File: src/rtl/ps2_pkg.sv
// rtl/ps2_pkg.sv - PS/2 receiver state encoding, scan-code constants and parity helper
package ps2_pkg;

    typedef enum logic [1:0] {
        ST_IDLE   = 2'd0,
        ST_DATA   = 2'd1,
        ST_PARITY = 2'd2,
        ST_STOP   = 2'd3
    } ps2_state_t;

    localparam logic [7:0] PS2_BREAK = 8'hF0;
    localparam logic [7:0] PS2_EXT   = 8'hE0;

    // PS/2 uses odd parity across the eight data bits plus the parity bit
    function automatic logic parity_ok(input logic [7:0] data, input logic par);
        return ^{data, par};
    endfunction

endpackage

File: src/rtl/ps2_clk_filter.sv
// rtl/ps2_clk_filter.sv - 2-flop synchronizer plus FILTER_LEN-sample glitch filter with fall pulse
module ps2_clk_filter #(
    parameter int FILTER_LEN = 8
) (
    input  logic clk,
    input  logic reset,
    input  logic raw,
    output logic level,
    output logic fall
);

    localparam int CW = (FILTER_LEN > 1) ? $clog2(FILTER_LEN) : 1;

    logic [1:0]    sync;
    logic [CW-1:0] cnt;
    logic          differ;
    logic          flip;

    assign differ = (sync[1] != level);
    // cnt holds the number of earlier differing samples, so this is the FILTER_LEN-th one
    assign flip   = differ && (cnt == CW'(FILTER_LEN - 1));

    always_ff @(posedge clk or negedge reset) begin
        if (!reset) begin
            sync  <= 2'b11;
            cnt   <= '0;
            level <= 1'b1;
            fall  <= 1'b0;
        end else begin
            sync <= {sync[0], raw};
            fall <= flip & level;
            if (flip) begin
                level <= ~level;
                cnt   <= '0;
            end else if (differ) begin
                cnt <= cnt + 1'b1;
            end else begin
                cnt <= '0;
            end
        end
    end

endmodule

File: src/rtl/ps2_rx_scan.sv
// rtl/ps2_rx_scan.sv - PS/2 scan-code receiver; optional break-code filter via PS2_BREAK_FILTER_EN
module ps2_rx_scan
    import ps2_pkg::*;
#(
    parameter int FILTER_LEN  = 8,
    parameter int TIMEOUT_CYC = 50000
) (
    input  logic       clk,
    input  logic       reset,
    input  logic       ps2c,
    input  logic       ps2d,
    output logic [7:0] ps2_data,
    output logic       ps2_new_data,
    output logic       parity_err,
    output logic       frame_err
);

    localparam int TW = $clog2(TIMEOUT_CYC + 1);

    logic          c_level;
    logic          c_fall;
    logic          d_level;
    logic          unused_data_fall;

    ps2_state_t    state;
    ps2_state_t    state_next;
    logic [2:0]    bit_cnt;
    logic [7:0]    shreg;
    logic          par_bit;
    logic [TW-1:0] tmo_cnt;
    logic          tmo_hit;
    logic          accept_evt;
    logic          perr_evt;
    logic          ferr_evt;
    logic          emit;

    ps2_clk_filter #(.FILTER_LEN(FILTER_LEN)) u_clk_filter (
        .clk   (clk),
        .reset (reset),
        .raw   (ps2c),
        .level (c_level),
        .fall  (c_fall)
    );

    // Same filter on data keeps it time-aligned with the filtered clock
    ps2_clk_filter #(.FILTER_LEN(FILTER_LEN)) u_dat_filter (
        .clk   (clk),
        .reset (reset),
        .raw   (ps2d),
        .level (d_level),
        .fall  (unused_data_fall)
    );

    assign tmo_hit = (state != ST_IDLE) && !c_fall && (tmo_cnt == TW'(TIMEOUT_CYC));

    always_ff @(posedge clk or negedge reset) begin
        if (!reset) begin
            state <= ST_IDLE;
        end else begin
            state <= state_next;
        end
    end

    always_comb begin
        state_next = state;
        if (tmo_hit) begin
            state_next = ST_IDLE;
        end else if (c_fall) begin
            case (state)
                ST_IDLE:   if (!d_level) state_next = ST_DATA;
                ST_DATA:   if (bit_cnt == 3'd7) state_next = ST_PARITY;
                ST_PARITY: state_next = ST_STOP;
                ST_STOP:   state_next = ST_IDLE;
                default:   state_next = ST_IDLE;
            endcase
        end
    end

    always_comb begin
        accept_evt = 1'b0;
        perr_evt   = 1'b0;
        ferr_evt   = 1'b0;
        if (tmo_hit) begin
            ferr_evt = 1'b1;
        end else if (c_fall) begin
            case (state)
                ST_IDLE: ferr_evt = d_level;
                ST_STOP: begin
                    if (!d_level) begin
                        ferr_evt = 1'b1;
                    end else if (!parity_ok(shreg, par_bit)) begin
                        perr_evt = 1'b1;
                    end else begin
                        accept_evt = 1'b1;
                    end
                end
                default: ;
            endcase
        end
    end

    always_ff @(posedge clk or negedge reset) begin
        if (!reset) begin
            bit_cnt <= 3'd0;
            shreg   <= 8'h00;
            par_bit <= 1'b0;
            tmo_cnt <= '0;
        end else begin
            if (tmo_hit) begin
                bit_cnt <= 3'd0;
            end else if (c_fall) begin
                case (state)
                    ST_IDLE:   bit_cnt <= 3'd0;
                    ST_DATA: begin
                        shreg   <= {d_level, shreg[7:1]};
                        bit_cnt <= bit_cnt + 3'd1;
                    end
                    ST_PARITY: par_bit <= d_level;
                    default:   ;
                endcase
            end

            if (state_next == ST_IDLE || c_fall) begin
                tmo_cnt <= '0;
            end else if (tmo_cnt != '1) begin
                tmo_cnt <= tmo_cnt + 1'b1;
            end
        end
    end

`ifdef PS2_BREAK_FILTER_EN
    logic break_pending;

    // F0 arms the flag and is swallowed; the byte that follows is swallowed and disarms it
    assign emit = accept_evt && !break_pending && (shreg != PS2_BREAK);

    always_ff @(posedge clk or negedge reset) begin
        if (!reset) begin
            break_pending <= 1'b0;
        end else if (accept_evt) begin
            break_pending <= !break_pending && (shreg == PS2_BREAK);
        end
    end
`else
    assign emit = accept_evt;
`endif

    always_ff @(posedge clk or negedge reset) begin
        if (!reset) begin
            ps2_data     <= 8'h00;
            ps2_new_data <= 1'b0;
            parity_err   <= 1'b0;
            frame_err    <= 1'b0;
        end else begin
            ps2_new_data <= emit;
            parity_err   <= perr_evt;
            frame_err    <= ferr_evt;
            if (emit) begin
                ps2_data <= shreg;
            end
        end
    end

endmodule
File: config.mk
export PLATFORM = ihp-sg13g2
export DESIGN_NAME = ps2_rx_scan
export DESIGN_NICKNAME = d
export VERILOG_FILES = /design/src/rtl/ps2_pkg.sv /design/src/rtl/ps2_clk_filter.sv /design/src/rtl/ps2_rx_scan.sv
export SDC_FILE = /design/constraint.sdc
export NUM_CORES = 1
export LEC_CHECK = 0
export ABC_CLOCK_PERIOD_IN_PS = 1050
export BUFFER_PORTS_ARGS = -buffer_cell sg13g2_buf_1
export CAP_MARGIN = 20
export CORE_ASPECT_RATIO = 0.9
export CORE_MARGIN = 20
export CORE_UTILIZATION = 50
export DETAILED_ROUTE_END_ITERATION = 6
export GPL_TIMING_DRIVEN = 0
export PLACE_DENSITY = 0.82
export SLEW_MARGIN = 20
export SYNTH_ARGS = -nofsm -noshare
export SYNTH_HDL_FRONTEND = slang
export SYNTH_SLANG_ARGS = --single-unit
File: constraint.sdc
create_clock -name clk -period 1.05 [get_ports clk]
set_input_delay 0.0525 -clock clk [delete_from_list [all_inputs] [get_ports clk]]
set_output_delay 0.0525 -clock clk [all_outputs]
set_load 0.02 [all_outputs]
==> flow_metrics.env, run 1 <==
export IMPL_maxSlewHeadroom=0.900
export IMPL_final_setup_worst_slack_ps=-205
export IMPL_finalNetCount=298
export IMPL_hold_path_class="reg -> reg"
export IMPL_report_final_hold_viol_count=0
export IMPL_synth_sequential_area_ratio=0.602
export IMPL_vdd_drop_max_mv=5.97
export IMPL_synthDistinctLibCells=25
export IMPL_drive_gt1_frac=0.272
export IMPL_total_power_uw=4060
export IMPL_timing_final_max_slew_violations=0
export IMPL_yosys_warnings=1
export IMPL_grt_setup_unrepaired="yes"
export IMPL_place_detailed_instances=247
export IMPL_synth_cells=216
export IMPL_cp_required_ps=1170
export IMPL_critPathLaunchType="flip-flop"
export IMPL_worstSetupEndpointType="flip-flop"
export IMPL_setup_violations=30
export IMPL_floorplan_die_width_um=139
export IMPL_die_h_um=129
export IMPL_groute_usage_overall=0.0574
export IMPL_place_port_buffers=14
export IMPL_vias_in_the_first_global_route=1851
export IMPL_num_tap_cells=0
export IMPL_drt_pre_antenna_iters=4
export IMPL_fin_skew_ps=8.42
export IMPL_post_cts_clock_slew_at_the_launch_and_capture_registers_of_the_worst_setup_and_hold_paths_ps=60
export IMPL_worstMarginPinSlew_ps=250
export IMPL_arrival_ps=1380
export IMPL_drt_total_wl_um=7390
export IMPL_grt_max_degree=9
export IMPL_areaGrowthSynthToFinish_pct=23.1
export IMPL_violations="negative setup slack"
export IMPL_maxCapViolCount=0
export IMPL_residual_drc=0
export IMPL_ys_ff_latch=54
export IMPL_rows=22
export IMPL_path_class="reg -> reg"
export IMPL_via_per_inst=6.15
export IMPL_syn_avg_cell_area_um2=20.3
export IMPL_cts_path_max_buffers=2
export IMPL_totalNegativeSetupSlack_ps=-3320
export IMPL_io_pins=15
export IMPL_initial_antenna_violation_count=0
export IMPL_fanout_violations=0
export IMPL_layout_worst_path_cycle_share=1.19
export IMPL_gr_total_overflow=0
export IMPL_design_core_area_mm2=0.00818
export IMPL_clkLatencyLatePin_ps=240
export IMPL_antenna_cells_inserted=0
export IMPL_number_of_buffers_inserted_during_clock_tree_synthesis=9
export IMPL_overall_die_area_mm2=0.0179
export IMPL_instances_no_fill=298
export IMPL_post_route_min_period_ps=1250
export IMPL_worstPathMaxFanout=3
export IMPL_place_hpwl_um=4430
export IMPL_max_clock_freq_ghz=0.797
export IMPL_grt_first_pass_wirelength_um=11500
export IMPL_post_drt_wl_per_cell_um=24.8
export IMPL_run_status="finished, violations left"
export IMPL_h_tree_lvl_count=3
export IMPL_clock_sinks=54
export IMPL_start_util=0.537
export IMPL_syn_cell_area_mm2=0.00439
export IMPL_power_per_cell_area_mw_per_mm2=751
export IMPL_clk_root_buffer_cell="sg13g2_buf_4"
export IMPL_place_gp_congestion=0.491
export IMPL_cellLeakagePower_uw=0.214
export IMPL_ant_nets=0
export IMPL_synth_fp_nets=220
export IMPL_tritoncts="built"
export IMPL_detailedRoute_firstIterationViolations=76
export IMPL_routed_via_count=1832
[cells in the mapped netlist]
| cell type | count | share of area |
|---|---|---|
| sg13g2_a21o_1 | 2 | 0.0058 |
| sg13g2_a21oi_1 | 12 | 0.025 |
| sg13g2_a22oi_1 | 1 | 0.0025 |
| sg13g2_and2_1 | 4 | 0.0083 |
| sg13g2_and4_1 | 3 | 0.0099 |
| sg13g2_buf_2 | 4 | 0.0083 |
| sg13g2_buf_8 | 1 | 0.0054 |
| sg13g2_dfrbpq_1 | 54 | 0.60 |
| sg13g2_inv_1 | 11 | 0.014 |
| sg13g2_mux2_1 | 18 | 0.074 |
| sg13g2_nand2_1 | 12 | 0.020 |
| sg13g2_nand2_2 | 1 | 0.0025 |
| sg13g2_nand2b_1 | 6 | 0.012 |
| sg13g2_nand3_1 | 8 | 0.017 |
| sg13g2_nand4_1 | 8 | 0.020 |
| sg13g2_nor2_1 | 21 | 0.035 |
| sg13g2_nor2_2 | 2 | 0.0050 |
| sg13g2_nor2b_1 | 2 | 0.0041 |
| sg13g2_nor3_1 | 7 | 0.014 |
| sg13g2_nor3_2 | 2 | 0.0074 |
| sg13g2_nor4_1 | 1 | 0.0025 |
| sg13g2_o21ai_1 | 8 | 0.017 |
| sg13g2_or2_1 | 3 | 0.0062 |
| sg13g2_xnor2_1 | 15 | 0.050 |
| sg13g2_xor2_1 | 10 | 0.033 |
[flip-flops by register name (all words and copies together), names as in the netlist]
signal and count:
u_dat_filter.cnt 3, u_clk_filter.level 1, bit_cnt 3, u_clk_filter.cnt 3, u_clk_filter.fall 1, par_bit 1
ps2_data 8, ps2_new_data 1, frame_err 1, parity_err 1, state 2, u_dat_filter.sync 2
u_dat_filter.level 1, shreg 8, u_clk_filter.sync 2, tmo_cnt 16
[where the power goes]
part	internal, uW	switching (uW)
Clock	365	437
Sequential	2950	68.1
Combinational	110	131
Total	3420	636
[stage by stage]
stage | hold slack, ps | setup WS [ps] | instance area, um^2 | utilization
after global routing | 202 | -211 | 5400 | 0.660
after global placement | 161 | -518 | 4500 | 0.550
after CTS | 198 | -34.8 | 5280 | 0.646
after floorplan | 103 | -11.0 | 4400 | -
final | 194 | -205 | 5400 | 0.660
after detailed placement | 160 | -366 | 4620 | 0.565
[cell families (layout without fill, tap and decap cells)]
family	count (synthesis)	in the layout	share of synthesized area
flops	54	54	0.602
mux	18	18	0.0744
xor+xnor	25	25	0.0826
buf+inv	16	98	0.0273
simple gates	80	80	0.164
compound gates	23	23	0.0496
[layout make-up]
cell class	count	area, um^2
clock buffers	13	160
fillers	360	2780
flip-flops and latches	54	2680
inverters	11	65.3
repair buffers	69	660
clock inverters	2	10.9
multi-input cells	146	1750
plain buffers	3	78.0
[final timing paths]
kind,startpoint,to,slack [ps],cells after the start
setup / recovery,tmo_cnt[4]$_DFFE_PN0P_,state[0]$_DFF_PN0_,-200,8
hold / removal,u_clk_filter.sync[0]$_DFF_PN1_,u_clk_filter.sync[1]$_DFF_PN1_,190,0
setup reg to reg,tmo_cnt[4]$_DFFE_PN0P_,state[0]$_DFF_PN0_,-200,8
hold reg to reg,u_clk_filter.sync[0]$_DFF_PN1_,u_clk_filter.sync[1]$_DFF_PN1_,190,0
max in group asynchronous,reset,tmo_cnt[10]$_DFFE_PN0P_,270,5
min in group asynchronous,reset,bit_cnt[2]$_DFFE_PN0P_,290,3
[worst max-delay path: stages, from the launching register on]
cell	delay [ps]
sg13g2_dfrbpq_2	210
sg13g2_nor2b_1	160
sg13g2_nand4_1	150
sg13g2_buf_2	120
sg13g2_buf_2	90
sg13g2_nor3_2	160
sg13g2_buf_1	120
sg13g2_nor3_2	30
sg13g2_or2_1	100
[what timing repair did]
item | CTS | global route
hold buffers | 2 | 0
gates resized for setup | 47 | 31
pin swaps | 22 | 15
hold endpoints to repair | 2 | 0
endpoints found under the setup margin | 37 | 39
setup buffers | 38 | 7
[layer usage]
metal   share of wire  vias up  wire length, um  track usage
Metal1              -      937                -            -
Metal2           0.53      838             3910        0.156
Metal3           0.41       57             3060       0.0829
Metal4          0.057        0              421      0.00217
Metal5              0        -                0            0
[cell usage in the layout, fill, tap and decap left out, types with 10 or more instances in the layout]
master           synthesis  layout
sg13g2_nor2_2            2      12
sg13g2_dfrbpq_2          0      19
sg13g2_mux2_1           18      18
sg13g2_nand2_1          12      11
sg13g2_dfrbpq_1         54      35
sg13g2_buf_1             0      53
sg13g2_xor2_1           10      10
sg13g2_buf_2             4      13
sg13g2_a21oi_2           0      10
sg13g2_xnor2_1          15      15
sg13g2_nor2_1           21      11
sg13g2_inv_1            11      12
Power figures use the tool's default switching activity.
==> run 2, diff against run 1 <==
--- a/config.mk
+++ b/config.mk
@@ -5,6 +5,7 @@
 export SDC_FILE = /design/constraint.sdc
 export NUM_CORES = 1
 export LEC_CHECK = 0
+export ABC_AREA = 1
 export ABC_CLOCK_PERIOD_IN_PS = 1050
 export BUFFER_PORTS_ARGS = -buffer_cell sg13g2_buf_1
 export CAP_MARGIN = 20
@@ -13,6 +14,7 @@
 export CORE_UTILIZATION = 50
 export DETAILED_ROUTE_END_ITERATION = 6
 export GPL_TIMING_DRIVEN = 0
+export MAX_ROUTING_LAYER = Metal4
 export PLACE_DENSITY = 0.82
 export SLEW_MARGIN = 20
 export SYNTH_ARGS = -nofsm -noshare
==> run 2 against run 1 <==
Effect of this change:
- design area up 4.4%
- the flow still finishes with violations (negative setup slack)
- count of clock-buffer cells in the layout is the same
- clock power grew 2%
- non-clock buffer count increased by 2
- critical path type unchanged
- die area rose by 2.3%
- worst hold slack lost 69 ps
- critical endpoint is now tmo_cnt[5]$_DFFE_PN0P_
- critical path depth increased by 3
==> flow_metrics.env, run 2 <==
export IMPL_reg2reg_to="tmo_cnt[5]$_DFFE_PN0P_"
export IMPL_switching_power_uw=643
export IMPL_worstMarginPinSlew_ps=248
export IMPL_synth_top_cells_by_area="sg13g2_dfrbpq_1 (58%), sg13g2_nand2_1 (13%), sg13g2_nor2_1 (4.2%)"
export IMPL_floorplan_die_width_um=140
export IMPL_cellLeakagePower_uw=0.231
export IMPL_swShare=0.159
export IMPL_areaGrowthSynthToFinish_pct=24.4
export IMPL_cts_path_max_buffers=2
export IMPL_ys_ff_latch=54
export IMPL_power_per_cell_area_mw_per_mm2=719
export IMPL_antenna_cells_inserted=0
export IMPL_number_of_buffers_inserted_during_clock_tree_synthesis=9
export IMPL_fin_skew_ps=6.36
export IMPL_detailedRoute_firstIterationViolations=142
export IMPL_post_cts_clock_slew_at_the_launch_and_capture_registers_of_the_worst_setup_and_hold_paths_ps=50
export IMPL_synth_top_cells_by_count="sg13g2_nand2_1 (80), sg13g2_dfrbpq_1 (54), sg13g2_inv_1 (34)"
export IMPL_gr_total_overflow=0
export IMPL_finalNetCount=367
export IMPL_synthDistinctLibCells=26
export IMPL_final_setup_worst_slack_ps=-214
export IMPL_regToRegSetupSlack_ps=-210
export IMPL_drive_gt1_frac=0.278
export IMPL_routed_via_count=2124
export IMPL_main_combinational_cell_family_by_area_after_synthesis="simple AND/OR/NAND/NOR gates"
export IMPL_grt_max_degree=9
export IMPL_layout_worst_path_cycle_share=1.20
export IMPL_max_ffs_per_register=16
export IMPL_grt_first_pass_wirelength_um=12000
export IMPL_place_hpwl_um=5040
export IMPL_top_regs="tmo_cnt x16, ps2_data x8, shreg x8"
export IMPL_clock_network_power_share=0.201
export IMPL_maxCapViolCount=0
export IMPL_report_final_hold_viol_count=0
export IMPL_syn_cell_area_mm2=0.00453
export IMPL_yosys_warnings=1
export IMPL_final_cell_mix="sg13g2_buf_1 (57), sg13g2_nand2_1 (44), sg13g2_nand2_2 (39), sg13g2_dfrbpq_1 (39), sg13g2_inv_1 (32)"
export IMPL_internal_power_uw=3410
export IMPL_io_pins=15
export IMPL_worstSetupEndpointType="flip-flop"
export IMPL_h_tree_lvl_count=3
export IMPL_leading_cell_type_in_the_layout_fill_and_taps_excluded="sg13g2_buf_1"
export IMPL_fanout_violations=0
export IMPL_arrival_ps=1370
export IMPL_run_status="finished, violations left"
export IMPL_start_util=0.522
export IMPL_worstPathMaxFanout=6
export IMPL_via_per_inst=5.79
export IMPL_drt_pre_antenna_iters=4
export IMPL_num_tap_cells=0
export IMPL_pwr_share_seq=0.744
export IMPL_synthFlopType="sg13g2_dfrbpq_1"
export IMPL_residual_drc=0
export IMPL_p_comb_frac=0.055
export IMPL_max_clock_freq_ghz=0.791
export IMPL_multiInputGateArea_mm2=0.00180
export IMPL_clock_sinks=54
export IMPL_violations="negative setup slack"
export IMPL_post_route_min_period_ps=1260
export IMPL_grt_setup_unrepaired="yes"
export IMPL_crit_reg2reg_launch="tmo_cnt[1]$_DFFE_PN0P_"
export IMPL_xor_xnor_fraction_of_synth_area=0.0352
export IMPL_design_area_mm2=0.00564
export IMPL_synth_largest_type_area_fraction=0.583
export IMPL_clk_root_buffer_cell="sg13g2_buf_4"
export IMPL_seqCellArea_mm2=0.00267
export IMPL_ant_nets=0
export IMPL_synth_compound_area_frac=0.0556
export IMPL_syn_avg_cell_area_um2=16.0
export IMPL_cp_required_ps=1160
export IMPL_synth_fp_nets=287
export IMPL_simple_gate_share_of_the_synthesized_area=0.264
export IMPL_path_class="reg -> reg"
export IMPL_design_core_area_mm2=0.00868
export IMPL_synth_cells=283
export IMPL_synth_area_mux_share=0.00400
export IMPL_timing_final_max_slew_violations=0
export IMPL_drt_total_wl_um=8360
export IMPL_fillers=390
export IMPL_setup_violations=36
export IMPL_critPathLaunchType="flip-flop"
export IMPL_r2r_cells=11
export IMPL_place_gp_congestion=0.578
export IMPL_maxSlewHeadroom=0.901
export IMPL_vias_in_the_first_global_route=2026
export IMPL_overall_die_area_mm2=0.0183
export IMPL_synth_sequential_area_ratio=0.583
export IMPL_vdd_drop_max_mv=10.7
export IMPL_groute_usage_overall=0.0807
export IMPL_initial_antenna_violation_count=0
export IMPL_tritoncts="built"
export IMPL_hold_path_class="in -> async"
export IMPL_post_drt_wl_per_cell_um=22.8
export IMPL_place_port_buffers=14
export IMPL_placed_area_mm2=0.00474
export IMPL_synth_largest_area_cell="sg13g2_dfrbpq_1"
export IMPL_holdWs_ps=125
export IMPL_registers_top_by_ff_count="tmo_cnt"
export IMPL_die_h_um=130
export IMPL_synthMostInstantiatedCell="sg13g2_nand2_1"
export IMPL_rows=23
export IMPL_clkLatencyLatePin_ps=240
==> run 2: repair_timing <==
action                     4_1_cts  5_1_grt
hold buffers                     2        0
pin swaps                       23       23
hold endpoints to repair         2        0
setup buffers                   31       15
resized for setup               65       25
setup endpoints to repair       36       38
==> run 2: cells by family after synthesis <==
kind of cell | Yosys count
and+or+nand+nor | 150
DFF | 54
buffers and inverters | 40
AOI/OAI and AO/OA | 27
xor gates and xnor gates | 11
muxes | 1
==> run 2: worst max path at each step <==
stage / cells after the start / start / to
floorplan: 10 / tmo_cnt[1]$_DFFE_PN0P_ / tmo_cnt[10]$_DFFE_PN0P_
global placement: 1 / reset / tmo_cnt[13]$_DFFE_PN0P_
detailed placement: 11 / u_clk_filter.fall$_DFF_PN0_ / shreg[5]$_DFFE_PN0P_
CTS: 11 / tmo_cnt[2]$_DFFE_PN0P_ / tmo_cnt[10]$_DFFE_PN0P_
global route: 12 / state[1]$_DFF_PN0_ / tmo_cnt[5]$_DFFE_PN0P_
finish: 11 / tmo_cnt[1]$_DFFE_PN0P_ / tmo_cnt[5]$_DFFE_PN0P_
==> run 2: through the flow <==
stage | setup slack [ps] | setup TNS [ps] | std cells | power (uW) | utilization
6_report | -214 | -5440 | 367 | 4050 | 0.650
5_1_grt | -297 | -7750 | 367 | 4160 | 0.650
3_3_place_gp | -499 | -30730 | 297 | 3230 | 0.535
4_1_cts | -194 | -3580 | 355 | 4050 | 0.628
2_1_floorplan | -64.8 | -435 | 283 | 3170 | -
3_5_place_dp | -409 | -9390 | 310 | 3250 | 0.546
==> run 2: critical path, cell delays in order, from the launching register on <==
cell and delay, ps:
sg13g2_dfrbpq_2 200, sg13g2_nand2_2 60, sg13g2_nor2_2 90, sg13g2_nand3_1 100, sg13g2_buf_4 100, sg13g2_nor3_2 80
sg13g2_nand3_1 80, sg13g2_buf_4 100, sg13g2_buf_4 90, sg13g2_nand2_1 60, sg13g2_nand2_1 80, sg13g2_a21oi_1 90
==> run 2: power by group through the flow <==
stage | Sequential [uW] | Combinational, uW | Clock, uW
after floorplan | 3040 | 128 | 0
after global placement | 3050 | 173 | 0
after detailed placement | 3060 | 193 | 0
after CTS | 3020 | 218 | 813
after global routing | 3020 | 248 | 894
final | 3020 | 221 | 815
==> run 2: final cells by class <==
class | instances | share of cell area
buffer | 4 | 0.0151
clock buffer | 13 | 0.0283
clock inverter | 2 | 0.00193
inverter | 35 | 0.0360
multi-input combinational | 189 | 0.320
sequential | 54 | 0.474
timing repair buffer | 70 | 0.125
==> run 2: per-layer routing <==
layer	global-route usage	part of all wire	vias up	routed length, um
Metal4	0.00176	0.076	0	636
Metal2	0.166	0.56	944	4660
Metal5	-	0	-	0
Metal1	-	-	1091	-
Metal3	0.0758	0.37	89	3060
==> run 3, diff against run 2 <==
--- a/config.mk
+++ b/config.mk
@@ -12,6 +12,8 @@
 export CORE_ASPECT_RATIO = 0.9
 export CORE_MARGIN = 20
 export CORE_UTILIZATION = 50
+export CTS_BUF_LIST = sg13g2_buf_2 sg13g2_buf_4 sg13g2_buf_8
+export CTS_CLUSTER_SIZE = 7
 export DETAILED_ROUTE_END_ITERATION = 6
 export GPL_TIMING_DRIVEN = 0
 export MAX_ROUTING_LAYER = Metal4
==> run 3 against run 2 <==
Effect of this change:
- the run still ends with negative setup slack unresolved
- utilization up 0.59 points
- sequential cell count unchanged
- non-clock buffer count down 5
- register-to-register slack worse by 60 ps
- wire length up 0.18%
- clock power up 3.4%
- die area unchanged
- clock skew down 0.53 ps
- final cell count down 1.4%
- largest power group unchanged
- highest routed layer unchanged
==> flow_metrics.env, run 3 (same netlist as run 2, synthesis figures left out) <==
export IMPL_ant_nets=0
export IMPL_h_tree_lvl_count=3
export IMPL_worstMarginPinSlew_ps=246
export IMPL_setup_violations=36
export IMPL_seqCellArea_mm2=0.00267
export IMPL_regToRegSetupSlack_ps=-270
export IMPL_final_setup_worst_slack_ps=-274
export IMPL_cp_startpoint="tmo_cnt[1]$_DFFE_PN0P_"
export IMPL_num_tap_cells=0
export IMPL_clock_sinks=54
export IMPL_die_h_um=130
export IMPL_fin_skew_ps=5.83
export IMPL_layout_worst_path_cycle_share=1.26
export IMPL_multiInputGateArea_mm2=0.00184
export IMPL_path_class="reg -> reg"
export IMPL_grt_max_degree=9
export IMPL_rows=23
export IMPL_tritoncts="built"
export IMPL_worstPathMaxFanout=6
export IMPL_timing_final_max_slew_violations=0
export IMPL_power_per_cell_area_mw_per_mm2=719
export IMPL_top_regs="tmo_cnt x16, ps2_data x8, shreg x8"
export IMPL_registers_top_by_ff_count="tmo_cnt"
export IMPL_report_final_hold_viol_count=0
export IMPL_post_drt_wl_per_cell_um=23.1
export IMPL_total_power_uw=4090
export IMPL_post_cts_clock_slew_at_the_launch_and_capture_registers_of_the_worst_setup_and_hold_paths_ps=50
export IMPL_place_hpwl_um=5040
export IMPL_via_per_inst=5.81
export IMPL_groute_usage_overall=0.0836
export IMPL_leading_cell_type_in_the_layout_fill_and_taps_excluded="sg13g2_buf_1"
export IMPL_place_gp_congestion=0.578
export IMPL_hold_path_class="in -> async"
export IMPL_max_ffs_per_register=16
export IMPL_clkLatencyLatePin_ps=240
export IMPL_worstPathCellList="nand2_2 > nor2_2 > nand3_1 > buf_4 > nor3_2 > nand3_1 > buf_4 > buf_2 > nand2_1 > nand2_1 > a21oi_1"
export IMPL_cts_path_max_buffers=2
export IMPL_r2r_cells=11
export IMPL_design_core_area_mm2=0.00868
export IMPL_routed_via_count=2102
export IMPL_io_pins=15
export IMPL_totalNegativeSetupSlack_ps=-5020
export IMPL_post_route_min_period_ps=1320
export IMPL_crit_reg2reg_launch="tmo_cnt[1]$_DFFE_PN0P_"
export IMPL_maxCapViolCount=0
export IMPL_violations="negative setup slack"
export IMPL_cellLeakagePower_uw=0.229
export IMPL_grt_first_pass_wirelength_um=12400
export IMPL_clk_root_buffer_cell="sg13g2_buf_4"
export IMPL_overall_die_area_mm2=0.0183
export IMPL_maxSlewHeadroom=0.902
export IMPL_crit_path_max_delay_family="simple AND/OR/NAND/NOR gates"
export IMPL_floorplan_die_width_um=140
export IMPL_cp_required_ps=1160
export IMPL_drt_total_wl_um=8370
export IMPL_final_cell_mix="sg13g2_buf_1 (47), sg13g2_nand2_2 (42), sg13g2_nand2_1 (41)"
export IMPL_vdd_drop_max_mv=4.95
export IMPL_fanout_violations=0
export IMPL_initial_antenna_violation_count=0
export IMPL_areaGrowthSynthToFinish_pct=25.5
export IMPL_start_util=0.522
export IMPL_place_port_buffers=14
export IMPL_critPathLaunchType="flip-flop"
export IMPL_detailedRoute_firstIterationViolations=147
export IMPL_drive_gt1_frac=0.318
export IMPL_vias_in_the_first_global_route=2071
export IMPL_worstSetupEndpointType="flip-flop"
export IMPL_run_status="finished, violations left"
export IMPL_drt_pre_antenna_iters=4
export IMPL_cpMaxStageDelayCell="sg13g2_dfrbpq_1"
export IMPL_finalNetCount=362
export IMPL_worstPathBufferInverterCount=3
export IMPL_fillers=380
export IMPL_antenna_cells_inserted=0
export IMPL_reg2reg_to="tmo_cnt[5]$_DFFE_PN0P_"
export IMPL_cp_slowest_stage_delay_ps=200
export IMPL_grt_setup_unrepaired="yes"
export IMPL_residual_drc=0
export IMPL_number_of_buffers_inserted_during_clock_tree_synthesis=9
export IMPL_max_clock_freq_ghz=0.755
export IMPL_gr_total_overflow=0
export IMPL_arrival_ps=1430
## run 3: changes by cell type in the layout (fill, tap and decap cells not counted), moves of 2 or more
cell | previous run | this run
sg13g2_buf_1 | 57 | 47
sg13g2_buf_2 | 5 | 11
sg13g2_buf_4 | 14 | 12
sg13g2_inv_2 | 4 | 2
sg13g2_nand2_1 | 44 | 41
sg13g2_nand2_2 | 39 | 42
sg13g2_nor2_1 | 22 | 20
sg13g2_nor2_2 | 6 | 8
## run 3: what timing repair did
| action | CTS | global route |
|---|---|---|
| pin swaps | 22 | 29 |
| endpoints found under the setup margin | 36 | 38 |
| setup buffers | 33 | 12 |
| hold endpoints to repair | 2 | 0 |
| resized for setup | 68 | 36 |
| hold buffers | 2 | 0 |
## run 3: layer usage
layer	vias up	wire length (um)	track usage
Metal2	943	4750	0.169
Metal4	0	581	0.00577
Metal3	79	3050	0.0777
Metal1	1080	-	-
Metal5	-	0	-
## run 3: worst max path at each step
stage	endpoint	slack, ps	cells past startpoint
detailed placement	shreg[5]$_DFFE_PN0P_	-410	11
floorplan	tmo_cnt[10]$_DFFE_PN0P_	-60	10
CTS	tmo_cnt[10]$_DFFE_PN0P_	-190	11
global route	tmo_cnt[5]$_DFFE_PN0P_	-320	11
finish	tmo_cnt[5]$_DFFE_PN0P_	-270	11
global placement	tmo_cnt[13]$_DFFE_PN0P_	-500	1
## run 3: layout make-up
cell class | instances | share of cell area
timing repair buffer | 65 | 0.122
buffer | 4 | 0.0150
clock buffer | 13 | 0.0293
multi-input combinational | 189 | 0.324
clock inverter | 2 | 0.00191
sequential | 54 | 0.469
inverter | 35 | 0.0383
## run 3: worst register-to-register path, stage delays in order, from the launching register on
cell and delay (ps):
sg13g2_dfrbpq_1 200, sg13g2_nand2_2 70, sg13g2_nor2_2 80, sg13g2_nand3_1 100, sg13g2_buf_4 100, sg13g2_nor3_2 90
sg13g2_nand3_1 90, sg13g2_buf_4 100, sg13g2_buf_2 110, sg13g2_nand2_1 70, sg13g2_nand2_1 90, sg13g2_a21oi_1 80
## run 3: where the power goes
group | internal [uW] | switching, uW
clock | 394 | 449
combinational | 102 | 126
sequential | 2950 | 69.1
total | 3450 | 644
## run 3: through the flow
stage                     utilization  setup slack, ps  area [um^2]  std cells  hold slack (ps)
final                           0.656             -274         5690        362              135
after global routing            0.656             -316         5690        362              127
after CTS                       0.630             -194         5470        357              138
after detailed placement        0.546             -409         4740        310              161
after global placement          0.535             -499         4640        297              161
after floorplan                     -            -64.8         4540        283              103
